File: src/rtl/uart_cmd_pkg.sv
// rtl/uart_cmd_pkg.sv - shared state encoding, field widths and checksum helper for the UART command sequencer
package uart_cmd_pkg;

    localparam int BYTE_W = 8;
    localparam int ADDR_W = 8;
    localparam int DATA_W = 16;
    localparam logic [BYTE_W-1:0] HEADER_DEFAULT = 8'hA5;

    typedef enum logic [2:0] {
        ST_IDLE  = 3'd0,
        ST_ADDR  = 3'd1,
        ST_DHI   = 3'd2,
        ST_DLO   = 3'd3,
        ST_CSUM  = 3'd4,
        ST_WRITE = 3'd5
    } state_t;

    // Frame checksum: byte-wide sum of the three payload bytes, carries discarded.
    function automatic logic [BYTE_W-1:0] csum8(
        input logic [BYTE_W-1:0] a,
        input logic [BYTE_W-1:0] b,
        input logic [BYTE_W-1:0] c
    );
        csum8 = a + b + c;
    endfunction

endpackage

File: src/rtl/uart_byte_strobe.sv
// rtl/uart_byte_strobe.sv - converts the receiver's per-byte toggle flag into a one-cycle byte strobe
module uart_byte_strobe (
    input  logic CLOCK,
    input  logic RESET_N,
    input  logic RX_TOGGLE,
    output logic STROBE
);

    logic toggle_q;
    logic toggle_d;

    // Registered copy simply follows the flag; the difference marks a new byte.
    always_comb begin
        toggle_d = RX_TOGGLE;
    end

    // Reset also tracks the flag so that releasing reset never looks like an edge.
    always_ff @(posedge CLOCK) begin
        if (!RESET_N) begin
            toggle_q <= RX_TOGGLE;
        end else begin
            toggle_q <= toggle_d;
        end
    end

    assign STROBE = RX_TOGGLE ^ toggle_q;

endmodule

File: src/rtl/uart_cmd_sequencer.sv
// rtl/uart_cmd_sequencer.sv - decodes HEADER/ADDR/DHI/DLO/CSUM byte frames into acknowledged register writes
module uart_cmd_sequencer
    import uart_cmd_pkg::*;
#(
    parameter int unsigned       TIMEOUT_CYCLES = 500000,
    parameter logic [BYTE_W-1:0] HEADER         = HEADER_DEFAULT
) (
    input  logic              CLOCK,
    input  logic              RESET_N,
    input  logic [BYTE_W-1:0] RX_DATA,
    input  logic              RX_TOGGLE,
    output logic [ADDR_W-1:0] WR_ADDR,
    output logic [DATA_W-1:0] WR_DATA,
    output logic              WR_REQ,
    input  logic              WR_ACK,
    output logic              BUSY,
    output logic              ERR_CHECKSUM,
    output logic              ERR_TIMEOUT,
    output logic              ERR_OVERRUN,
    output logic [7:0]        FRAME_COUNT
);

    localparam int CNT_W = $clog2(TIMEOUT_CYCLES + 1);
    localparam logic [CNT_W-1:0] CNT_LAST = CNT_W'(TIMEOUT_CYCLES - 1);

    logic strobe;

    state_t            state_q, state_d;
    logic [CNT_W-1:0]  cnt_q, cnt_d;
    logic [BYTE_W-1:0] addr_q, addr_d;
    logic [BYTE_W-1:0] dhi_q, dhi_d;
    logic [BYTE_W-1:0] dlo_q, dlo_d;
    logic [7:0]        frame_count_q, frame_count_d;
    logic              err_checksum_q, err_checksum_d;
    logic              err_timeout_q, err_timeout_d;
    logic              err_overrun_q, err_overrun_d;

    uart_byte_strobe u_strobe (
        .CLOCK     (CLOCK),
        .RESET_N   (RESET_N),
        .RX_TOGGLE (RX_TOGGLE),
        .STROBE    (strobe)
    );

    // Next-state, holding registers, inter-byte timer and error pulses.
    always_comb begin
        state_d        = state_q;
        cnt_d          = cnt_q;
        addr_d         = addr_q;
        dhi_d          = dhi_q;
        dlo_d          = dlo_q;
        frame_count_d  = frame_count_q;
        err_checksum_d = 1'b0;
        err_timeout_d  = 1'b0;
        err_overrun_d  = 1'b0;

        case (state_q)
            ST_IDLE: begin
                cnt_d = '0;
                if (strobe && (RX_DATA == HEADER)) begin
                    state_d = ST_ADDR;
                end
            end
            ST_ADDR, ST_DHI, ST_DLO, ST_CSUM: begin
                // A byte arriving on the expiry cycle wins over the timeout.
                if (strobe) begin
                    cnt_d = '0;
                    case (state_q)
                        ST_ADDR: begin
                            addr_d  = RX_DATA;
                            state_d = ST_DHI;
                        end
                        ST_DHI: begin
                            dhi_d   = RX_DATA;
                            state_d = ST_DLO;
                        end
                        ST_DLO: begin
                            dlo_d   = RX_DATA;
                            state_d = ST_CSUM;
                        end
                        default: begin
                            if (RX_DATA == csum8(addr_q, dhi_q, dlo_q)) begin
                                state_d = ST_WRITE;
                            end else begin
                                err_checksum_d = 1'b1;
                                state_d        = ST_IDLE;
                            end
                        end
                    endcase
                end else if (cnt_q == CNT_LAST) begin
                    cnt_d         = '0;
                    err_timeout_d = 1'b1;
                    state_d       = ST_IDLE;
                end else begin
                    cnt_d = cnt_q + CNT_W'(1);
                end
            end
            ST_WRITE: begin
                cnt_d = '0;
                if (strobe) begin
                    err_overrun_d = 1'b1;
                end
                if (WR_ACK) begin
                    frame_count_d = frame_count_q + 8'd1;
                    state_d       = ST_IDLE;
                end
            end
            default: begin
                cnt_d   = '0;
                state_d = ST_IDLE;
            end
        endcase
    end

    // State and datapath registers; reset abandons any frame or pending write.
    always_ff @(posedge CLOCK) begin
        if (!RESET_N) begin
            state_q        <= ST_IDLE;
            cnt_q          <= '0;
            addr_q         <= '0;
            dhi_q          <= '0;
            dlo_q          <= '0;
            frame_count_q  <= '0;
            err_checksum_q <= 1'b0;
            err_timeout_q  <= 1'b0;
            err_overrun_q  <= 1'b0;
        end else begin
            state_q        <= state_d;
            cnt_q          <= cnt_d;
            addr_q         <= addr_d;
            dhi_q          <= dhi_d;
            dlo_q          <= dlo_d;
            frame_count_q  <= frame_count_d;
            err_checksum_q <= err_checksum_d;
            err_timeout_q  <= err_timeout_d;
            err_overrun_q  <= err_overrun_d;
        end
    end

    assign WR_ADDR      = addr_q;
    assign WR_DATA      = {dhi_q, dlo_q};
    assign WR_REQ       = (state_q == ST_WRITE);
    assign BUSY         = (state_q != ST_IDLE);
    assign ERR_CHECKSUM = err_checksum_q;
    assign ERR_TIMEOUT  = err_timeout_q;
    assign ERR_OVERRUN  = err_overrun_q;
    assign FRAME_COUNT  = frame_count_q;

endmodule

File: config.mk
export PLATFORM = asap7
export DESIGN_NAME = uart_cmd_sequencer
export DESIGN_NICKNAME = d
export VERILOG_FILES = /design/src/rtl/uart_cmd_pkg.sv /design/src/rtl/uart_byte_strobe.sv /design/src/rtl/uart_cmd_sequencer.sv
export SDC_FILE = /design/constraint.sdc
export NUM_CORES = 1
export LEC_CHECK = 0
export ABC_AREA = 1
export BUFFER_PORTS_ARGS = -buffer_cell BUFx2_ASAP7_75t_R
export CAP_MARGIN = 20
export CORE_MARGIN = 1.2
export CORE_UTILIZATION = 50
export CORNER = TC
export CTS_CLUSTER_SIZE = 20
export DETAILED_ROUTE_END_ITERATION = 16
export PLACE_DENSITY_LB_ADDON = 0.05
export REMOVE_ABC_BUFFERS = 1
export SYNTH_ARGS = -nofsm -noshare
export SYNTH_HDL_FRONTEND = slang
export SYNTH_SLANG_ARGS = --single-unit
File: constraint.sdc
# times in ps, capacitances in fF
create_clock -name CLOCK -period 790 [get_ports CLOCK]
set_clock_uncertainty 15 [all_clocks]
set_input_delay 79 -clock CLOCK [delete_from_list [all_inputs] [get_ports CLOCK]]
set_output_delay 79 -clock CLOCK [all_outputs]
set_load 10 [all_outputs]
## Word-level counts from Yosys, hierarchy flattened

Cells that the tools add are included.

| operators by class | value |
|---|---|
| reductions and logical operators | 13 |
| bitwise logic cells | 4 |
| muxes and demuxes | 10 |
| add/sub/neg operators | 4 |
| equal/unequal tests | 11 |

Operators by type and width:

| cell | number |
|---|---|
| 19-bit by 1-bit adder with 19-bit output, second input constant | 1 |
| 19-bit equality test, second input constant | 1 |
| 3-bit case mux with 3 select lines | 2 |
| 8-bit adder | 2 |
| 3-bit 2-to-1 mux | 5 |
| 3-bit AND reduction | 4 |
| 8-bit by 1-bit adder with 8-bit output, second input constant | 1 |
| 8-bit equality test | 1 |
| 8-bit equality test, second input constant | 1 |
| 4-bit OR reduction | 2 |
| 3-bit by 2-bit equality test with 1-bit output, second input constant | 2 |
| 3-bit equality test, second input constant | 2 |
| 6-bit OR reduction | 1 |
| 2-bit AND reduction | 2 |
| 3-bit by 1-bit equality test with 1-bit output, second input constant | 1 |
| 3-bit zero test | 1 |
| 1-bit 2-to-1 mux | 3 |
| 3-bit != test, second input constant | 1 |
| 1-bit inverter | 3 |
| 3-bit nonzero test | 1 |
| 3-bit OR reduction | 1 |
| 2-bit by 1-bit != test with 1-bit output, second input constant | 1 |
| 2-bit != test, second input constant | 1 |
| 1-bit logical AND | 1 |
| 1-bit XOR | 1 |

| word-level totals | value |
|---|---|
| flip-flop bits (word level) | 58 |
| word-level logic and storage cells | 52 |
| output and inout port bits | 37 |

## Depth between registers and ports, before layout

Gate-level depths: netlist of run 1.

| logic depth | value |
|---|---|
| depth in word-level cells | 7 |
| gate-level depth with buffers | 16 |

## Cells and area by module

A second synthesis of run 1 with hierarchy kept.

| second synthesis, totals | value |
|---|---|
| cell total of the unflattened synthesis | 385 |
| area total of the unflattened synthesis | 50.039 µm² |

Modules (own cells, without submodules):

| module | cells each | times used | area each (µm²) |
|---|---|---|---|
| uart_cmd_sequencer | 383 | 1 | 49.572 |
| uart_byte_strobe | 2 | 1 | 0.467 |

## Worst setup path after synthesis of run 1

Ideal clock, no wire load.

| path | value |
|---|---|
| path kind | reg-to-reg |
| start | register dlo_q[2] |
| end | register state_q[0] |
| path buffers | 0 |
| cell stages (with the launch flop) | 14 |
| arrival | 522.8 ps |
| path slack | 245.6 ps |
| cell sequence | DFFHQNx1 > INVx1 > FAx1 > FAx1 > XOR2x2 > NOR2x1 > OAI21x1 > NOR2x1 > NAND2x1 > NOR2x1 > NAND2x1 > NOR2x1 > OAI21x1 > AOI21x1 |

| on the way | value |
|---|---|
| word-level cells in the longest chain between the ends | 6 |

Ends and longest elaborated chain:

| what | line | source |
|---|---|---|
| from (decl) | uart_cmd_sequencer.sv:32 | `logic [BYTE_W-1:0] dlo_q, dlo_d;` |
| from (signal assigned) | uart_cmd_sequencer.sv:132 | `dlo_q <= dlo_d;` |
| 8-bit adder | uart_cmd_pkg.sv:24 | `csum8 = a + b + c;` |
| 8-bit equality test | uart_cmd_sequencer.sv:82 | `if (RX_DATA == csum8(addr_q, dhi_q, dlo_q)) begin` |
| 3-bit 2-to-1 mux | uart_cmd_sequencer.sv:82 |  |
| 3-bit case mux with 3 select lines | uart_cmd_sequencer.sv:68 | `case (state_q)` |
| 3-bit 2-to-1 mux | uart_cmd_sequencer.sv:66 | `if (strobe) begin` |
| 3-bit case mux with 3 select lines | uart_cmd_sequencer.sv:57 | `case (state_q)` |
| to (signal assigned) | uart_cmd_sequencer.sv:128 | `state_q <= state_d;` |
| to (decl) | uart_cmd_sequencer.sv:28 | `state_t state_q, state_d;` |

No other way between the ends.
A chain may end at the register's enable or synchronous reset.

## Worst setup path after layout of run 1

| path | value |
|---|---|
| start | register addr_q[2] (netlist: WR_ADDR[2]) |
| end | register state_q[0] |

| on the way | value |
|---|---|
| word-level cells in the longest chain between the ends | 7 |

Ends and longest elaborated chain:

| what | line | source |
|---|---|---|
| from (decl) | uart_cmd_sequencer.sv:30 | `logic [BYTE_W-1:0] addr_q, addr_d;` |
| from (signal assigned) | uart_cmd_sequencer.sv:130 | `addr_q <= addr_d;` |
| 8-bit adder (2 in a row) | uart_cmd_pkg.sv:24 |  |
| 8-bit equality test | uart_cmd_sequencer.sv:82 |  |
| 3-bit 2-to-1 mux | uart_cmd_sequencer.sv:82 |  |
| 3-bit case mux with 3 select lines | uart_cmd_sequencer.sv:68 |  |
| 3-bit 2-to-1 mux | uart_cmd_sequencer.sv:66 |  |
| 3-bit case mux with 3 select lines | uart_cmd_sequencer.sv:57 |  |

No other way between the ends.

==> flow_metrics.tcl, run 1 <==
set metrics [dict create \
    placementRows 36 \
    critical_path_depth 13 \
    slew_viol_final 0 \
    multi_input_area_um2 27.4 \
    ys_ff_latch 58 \
    timing.critical_path.buf_inv 1 \
    ys_types 33 \
    path_cells "INVx1 > FAx1 > FAx1 > XOR2x2 > NOR2x1 > OAI21x1 > NOR2x1 > NAND2x1 > NOR2x1 > NAND2x1 > NOR2x1 > OAI21x1 > AOI21x1" \
    post_drt_wl_per_cell_um 1.56 \
    fmax_ghz 1.97 \
    path_clk_slew_ps 34 \
    path_common_cell "NOR2x1" \
    drc_errors 0 \
    grt_pass1_wl_um 1400 \
    netlist_area_um2 49.0 \
    whs_ps 15.6 \
    area.sequential_um2 16.9 \
    drv_cap 0 \
    core_um2 95.5 \
    reg2regPathDepth 13 \
    hold_class "in -> reg" \
    tightest_slew_ps 183 \
    synth_warnings 1 \
    syn_avg_cell_area_um2 0.121 \
    hp-start "RX_TOGGLE" \
    initial_core_util_pct 51.3 \
    grt_max_degree 36 \
    final_area_um2 55.7 \
    syn2layout_area_growth_pct 13.7 \
    antenna_left 0 \
    dp_cells 514 \
    worstReg2RegEnd "state_q[0]" \
    required_ps 835 \
    pre_cts_slack_ps 283 \
    finalCritPeriodShare_pct 64.1 \
    reg2reg_slack_ps 283 \
    n_antenna_cell 0 \
    cts.sinks 58 \
    critPathKind "reg -> reg" \
    fill_cells 567 \
    place_congestion 0.552 \
    die_w_um 12.3 \
    hold_viol 0 \
    layout_commonest_cell "INVx1" \
    overflow 0 \
    postCtsResizedCells 0 \
    nets 474 \
    drt-vias-per-instance 6.13 \
    p_leak_nw 49.7 \
    grt_pass1_vias 3156 \
    r2r_start "WR_ADDR[2]" \
    post-cts-setup-buffers 0 \
    utilization_pct 58.3 \
    ir_drop_mv 2.11 \
    fin_setup_tns_ps 0 \
    rsz0062_at_grt "no" \
    path_delay_family "adder cells" \
    hold_buffers 1 \
    slowest_stage "FAx1" \
    seq_area_frac_synth_pct 34.5 \
    cp_max_fo 5 \
    finalPower_mw 0.299 \
    syn_inst 404 \
    clock_path_buffers 2 \
    hold_depth 2 \
    hpwl_um 620 \
    worst_path_largest_cell_delay_ps 143 \
    vias 3253 \
    io_pins 49 \
    fin_ws_ps 283 \
    drt-total-wl_um 827 \
    cp.arrival_ps 552 \
    fin_cells 531 \
    die-area_um2 151 \
    place_area_um2 53.8 \
    power_density_nw_per_um2 5360 \
    setup-violations-final 0 \
    clkLatencyLatePin_ps 64 \
    min_to "u_strobe.toggle_q" \
    mostFrequentLayoutCells "INVx1, NAND2x1, BUFx2" \
    outcome "finished, final reports clean" \
    dr.pass1.iters 3 \
    relSlewSlack_pct 42.8 \
    io_buffers 48 \
    end_kind "flop" \
    drive_gt1_share_pct 30.9 \
    htreeDepth 3 \
    cts_root_buf "BUFx2" \
    grt_usage_pct 7.13 \
    drt_iter0_markers 68 \
    die_y_um 12.3 \
    startpoint_type "flop" \
    cts_made_buffers 9 \
    cts_tree "done" \
    min_period_ps 507 \
]
-- kinds of logic (layout without fill, tap and decap cells) --
| group | after synthesis | count (layout) | synth area share, % |
|---|---|---|---|
| and+or+nand+nor | 155 | 155 | 31.1 |
| buffers and inverters | 96 | 151 | 9.47 |
| DFF | 58 | 58 | 34.5 |
| xor gates and xnor gates | 19 | 19 | 6.22 |
| adders and majority gates | 9 | 9 | 3.60 |
| AOI/OAI and AO/OA | 67 | 67 | 15.1 |
-- per-layer routing --
metal  vias to the layer above  global-route usage [%]  wire length (µm)
M3                         138                    13.1               369
M6                           0                       0                 0
M2                        1731                    16.5               356
M5                           0                    3.00                32
M4                          34                    2.41                68
M7                           -                       0                 0
M1                        1350                       -                 -
-- how the worst max path moves through the flow --
| stage | slack (ps) | from | to |
|---|---|---|---|
| after global routing | 258 | WR_ADDR[2] | state_q[0] |
| after floorplan | 246 | dlo_q[2] | state_q[0] |
| after CTS | 278 | WR_ADDR[2] | state_q[0] |
| final | 283 | WR_ADDR[2] | state_q[0] |
| after global placement | 294 | dlo_q[2] | state_q[0] |
| after detailed placement | 283 | WR_ADDR[2] | state_q[0] |
-- state kept, by name, indices dropped and copies added, names as in the netlist --
signal / count
ERR_TIMEOUT: 1
state_q: 3
ERR_OVERRUN: 1
dhi_q: 8
ERR_CHECKSUM: 1
u_strobe.toggle_q: 1
WR_ADDR: 8
FRAME_COUNT: 8
dlo_q: 8
cnt_q: 19
-- final cells by class --
cell class	instances	share of cell area, %
Tap cell	72	3.77
Clock inverter	2	0.262
Sequential cell	58	30.4
Multi-Input combinational cell	250	49.2
Timing Repair Buffer	49	6.41
Inverter	86	6.91
Clock buffer	14	3.04
-- worst register-to-register path, stage delays in order, from the launching register on --
cell and delay, ps:
DFFHQNx1 61, INVx1 23, FAx1 144, FAx1 89
XOR2x2 45, NOR2x1 13, OAI21x1 10, NOR2x1 13
NAND2x1 12, NOR2x1 14, NAND2x1 19, NOR2x1 20
OAI21x1 16, AOI21x1 11
-- synthesized netlist by cell type, drive strengths merged --
cell type	count	share of area (%)
OR4	2	0.42
BUF	10	1.6
NOR3	3	1.5
OR3	4	0.71
OA21	6	1.3
XOR2	15	4.9
NAND3	4	1.8
AND5	4	0.95
AOI22	1	0.30
AND4	5	1.0
OA211	24	5.7
INV	86	7.9
AND2	9	1.6
NOR2	37	7.1
XNOR2	4	1.3
NAND2	65	12
DFFHQN	58	35
FA	8	3.3
AO21	13	2.3
AOI21	13	3.1
AND3	21	3.8
MAJ	1	0.27
OR2	1	0.18
OAI21	10	2.4
-- where the power goes --
part,internal (mW),switching [mW]
logic,0.0445,0.0745
clock network,0.0389,0.0342
registers,0.0991,0.00739
total,0.183,0.116
Note: power is estimated with default switching activity, not from simulation.
==> inputs of run 2 (changes only) <==
Clock period 790 ps to 520 ps, I/O delays scaled along.
==> flow_metrics.tcl, run 2 (synthesis results as in run 1) <==
set metrics [dict create \
    die_y_um 12.3 \
    timing.critical_path.buf_inv 0 \
    slowest_stage "FAx1" \
    die-area_um2 151 \
    core_um2 95.5 \
    drv_cap 0 \
    startpoint "dlo_q[1]" \
    htreeDepth 3 \
    drive_gt1_share_pct 31.1 \
    startpoint_type "flop" \
    hold_class "in -> reg" \
    drt-vias-per-instance 6.09 \
    power_density_nw_per_um2 7580 \
    drc_errors 0 \
    use_m2_pct 15.7 \
    p_sw_mw 0.169 \
    cts.sinks 58 \
    area.sequential_um2 16.9 \
    dr.pass1.iters 3 \
    cts_tree "done" \
    mostFrequentLayoutCells "INVx1, BUFx2, NAND2x1" \
    cp.arrival_ps 501 \
    hold_viol 0 \
    grt_util_m3_pct 12.9 \
    post_drt_wl_per_cell_um 1.51 \
    path_common_cell "NOR2x1" \
    fin_cells 532 \
    setup-violations-final 0 \
    use_m4_pct 2.52 \
    seq_power_share_pct 38.8 \
    clkLatencyLatePin_ps 61 \
    hpwl_um 604 \
    path_cells "FAx1 > NAND2x1 > FAx1 > XOR2x2 > NOR2x1 > OAI21x1 > NOR2x1 > NAND2x1 > NOR2x1 > NAND2x1 > NOR2x1 > OAI21x1 > AOI21x1" \
    end_kind "flop" \
    globalRoute.busiestLayer "M2" \
    grt_usage_pct 6.93 \
    comb_power_share_pct 43.9 \
    placementRows 36 \
    grt_max_degree 36 \
    grt_pass1_wl_um 1370 \
    place_congestion 0.545 \
    hp-start "RX_DATA[6]" \
    outcome "finished, final reports clean" \
    drt_iter0_markers 50 \
    relSlewSlack_pct 47.2 \
    clock_power_share_pct 17.4 \
    r2r_start "dlo_q[1]" \
    critPathKind "reg -> reg" \
    tightest_slew_ps 169 \
    antenna_left 0 \
    slew_viol_final 0 \
    utilization_pct 57.8 \
    p_int_mw 0.249 \
    cts_made_buffers 9 \
    cts_root_buf "BUFx2" \
    dp_cells 514 \
    n_antenna_cell 0 \
    io_pins 49 \
    postCtsResizedCells 0 \
    ir_drop_mv 2.43 \
    finalCritPeriodShare_pct 88.4 \
    p_leak_nw 48.8 \
    fin_setup_tns_ps 0 \
    syn2layout_area_growth_pct 12.7 \
    path_clk_slew_ps 27 \
    overflow 0 \
    cp_max_fo 3 \
    nets 477 \
    io_buffers 48 \
    layout_commonest_cell "INVx1" \
    grt_pass1_vias 3175 \
    drt-total-wl_um 805 \
    multi_input_area_um2 27.4 \
    worst_path_largest_cell_delay_ps 88 \
    clock_path_buffers 2 \
    die_w_um 12.3 \
    rsz0062_at_grt "no" \
    required_ps 562 \
    regMostFlops "cnt_q" \
    final_area_um2 55.2 \
    fmax_ghz 2.17 \
    swShare_pct 40.5 \
    vias 3239 \
    initial_core_util_pct 51.3 \
    place_area_um2 53.8 \
    min_period_ps 460 \
    fill_cells 537 \
    largest_register_ff_count 19 \
    path_delay_family "adder cells" \
]
[run 2: area by class of cell]
cell class / instances / share of cell area [%]
multi-input combinational: 250 / 49.7
sequential: 58 / 30.7
tap: 72 / 3.81
timing repair buffer: 52 / 6.92
clock buffer: 14 / 1.93
inverter: 86 / 6.98
[run 2: path summary, 6_finish.rpt]
kind	depth (start not counted)	endpoint	slack [ps]
worst max-delay path	13	state_q[0]	60
worst min register to register	1	cnt_q[13]	44
worst max register to register	13	state_q[0]	60
worst min-delay path	2	WR_ADDR[6]	10
[run 2: layer usage]
layer	vias to the layer above	routed length, µm
M7	-	0
M1	1355	-
M3	125	358
M5	0	31
M4	36	57
M6	0	0
M2	1723	357
[run 2: what timing repair did]
item | CTS | global route
hold buffers | 2 | 0
setup buffers | 0 | 2
hold endpoints to repair | 1 | 0
endpoints found under the setup margin | 0 | 3
[run 2: worst reg2reg max path, stage by stage, from the launching register on]
cell and delay (ps):
DFFHQNx1 71, FAx1 89, NAND2x1 51, FAx1 58
XOR2x2 42, NOR2x1 13, OAI21x1 10, NOR2x1 14
NAND2x1 13, NOR2x1 14, NAND2x1 19, NOR2x1 20
OAI21x1 16, AOI21x1 12
[run 2: power by group through the flow]
stage               Sequential (mW)  Clock, mW  Combinational [mW]
floorplan                     0.167          0               0.156
global placement              0.168          0               0.181
detailed placement            0.168          0               0.181
CTS                           0.162     0.0739               0.182
global route                  0.163     0.0790               0.192
finish                        0.162     0.0725               0.183
[run 2: stage by stage]
stage	total power [mW]	hold WS (ps)	worst slack (ps)
2_1_floorplan	0.323	26.4	-24.4
3_3_place_gp	0.349	44.1	25.0
3_5_place_dp	0.349	44.8	13.8
4_1_cts	0.418	6.97	3.68
5_1_grt	0.434	2.45	39.8
6_report	0.418	10.2	60.1
==> inputs of run 3 (changes only) <==
Settings changed: CTS_CLUSTER_DIAMETER set to 40, PLACE_DENSITY_LB_ADDON 0.05 to 0.2.
==> flow_metrics.tcl, run 3 (synthesis results as in run 1) <==
set metrics [dict create \
    layout_commonest_cell "INVx1" \
    tightest_slew_ps 158 \
    swShare_pct 39.0 \
    regMostFlops "cnt_q" \
    hold_class "in -> reg" \
    ir_drop_mv 3.31 \
    critPathKind "reg -> reg" \
    die_y_um 12.3 \
    hold_depth 2 \
    largest_register_ff_count 19 \
    setup-violations-final 0 \
    vias 3258 \
    placementRows 36 \
    wl_m2_um 360 \
    mostFrequentLayoutCells "INVx1, NAND2x1, BUFx2" \
    dr.pass1.iters 4 \
    hold_viol 0 \
    outcome "finished, final reports clean" \
    top_layer_used "M5" \
    slew_viol_final 0 \
    clock_path_buffers 2 \
    die_w_um 12.3 \
    p_leak_nw 49.6 \
    min_period_ps 458 \
    final_area_um2 55.7 \
    cts_made_buffers 9 \
    syn2layout_area_growth_pct 13.8 \
    hp-start "RX_DATA[6]" \
    hpwl_um 603 \
    reg2regPathDepth 13 \
    drc_errors 0 \
    finalCritPeriodShare_pct 88.0 \
    area.sequential_um2 16.9 \
    die-area_um2 151 \
    end_kind "flop" \
    clkLatencyLatePin_ps 61 \
    place_congestion 0.556 \
    htreeDepth 3 \
    post_drt_wl_per_cell_um 1.51 \
    grt_pass1_wl_um 1380 \
    drt_iter0_markers 71 \
    path_clk_slew_ps 29 \
    n_antenna_cell 0 \
    worstReg2RegEnd "state_q[0]" \
    clock_power_share_pct 22.0 \
    fmax_ghz 2.19 \
    startpoint_type "flop" \
    core_um2 95.5 \
    cts.sinks 58 \
    drv_cap 0 \
    cts_tree "done" \
    cp_max_fo 3 \
    wl_m4_um 65 \
    nets 477 \
    power_density_nw_per_um2 7960 \
    postCtsResizedCells 0 \
    cp.arrival_ps 502 \
    p_int_mw 0.271 \
    required_ps 564 \
    seq_power_share_pct 36.5 \
    relSlewSlack_pct 50.5 \
    reg2reg_slack_ps 62 \
    pre_cts_slack_ps 18.8 \
    utilization_pct 58.3 \
    cts_root_buf "BUFx2" \
    fill_cells 537 \
    overflow 0 \
    min_to "dlo_q[6]" \
    drive_gt1_share_pct 31.4 \
    grt_usage_pct 6.89 \
    io_pins 49 \
    drt-vias-per-instance 6.10 \
    antenna_left 0 \
    rsz0062_at_grt "no" \
    comb_power_share_pct 41.5 \
    r2r_start "dlo_q[1]" \
    initial_core_util_pct 51.3 \
    multi_input_area_um2 27.4 \
    fin_ws_ps 62.4 \
    drt-total-wl_um 806 \
    io_buffers 48 \
    m3WireLength_um 357 \
    grt_max_degree 36 \
    whs_ps 9.10 \
    grt_pass1_vias 3138 \
    p_sw_mw 0.173 \
    finalPower_mw 0.443 \
    place_area_um2 53.8 \
]
run 3: cell count changes in the layout (fill, tap and decap cells not counted):
cell	change
BUFx10	+3
BUFx2	-1
run 3: layout make-up:
cell class                      instances  area share, %
Inverter                               86           6.91
Multi-Input combinational cell        250           49.2
Clock buffer                           16           2.88
Tap cell                               72           3.77
Sequential cell                        58           30.4
Timing Repair Buffer                   52           6.86
run 3: repair_timing:
item | CTS | global route
hold buffers | 2 | 0
hold endpoints to repair | 1 | 0
setup buffers | 0 | 2
setup endpoints to repair | 0 | 3
run 3: worst max-delay path, cell delays in order (launching register included):
cell      delay (ps)
DFFHQNx1          71
FAx1              87
NAND2x1           51
FAx1              60
XOR2x2            43
NOR2x1            13
OAI21x1           10
NOR2x1            13
NAND2x1           12
NOR2x1            14
NAND2x1           19
NOR2x1            20
OAI21x1           16
AOI21x1           12
run 3: per-layer routing:
layer  global-route usage (%)  vias up
M7                          0        -
M1                          -     1357
M2                       16.3     1734
M4                       2.60       32
M3                       12.5      135
M5                       2.38        0
M6                          0        0
run 3: stage by stage:
| step | std cells | TNS [ps] |
|---|---|---|
| floorplan | 394 | -69.3 |
| global placement | 514 | 0 |
| detailed placement | 514 | 0 |
| CTS | 532 | 0 |
| global route | 534 | 0 |
| finish | 534 | 0 |
run 3: how the worst max path moves through the flow:
stage                   from    endpoint  slack [ps]
floorplan           dlo_q[2]  state_q[0]         -24
global placement    dlo_q[2]  state_q[0]          25
CTS                 dlo_q[2]  state_q[0]          11
global route        dlo_q[1]  state_q[0]          37
finish              dlo_q[1]  state_q[0]          62
detailed placement  dlo_q[2]  state_q[0]          19
run 3: power groups by stage:
stage	Combinational [mW]	Clock, mW	Sequential, mW
2_1_floorplan	0.156	0	0.167
6_report	0.184	0.0975	0.162
4_1_cts	0.182	0.0986	0.162
5_1_grt	0.192	0.103	0.163
3_5_place_dp	0.181	0	0.168
3_3_place_gp	0.181	0	0.168
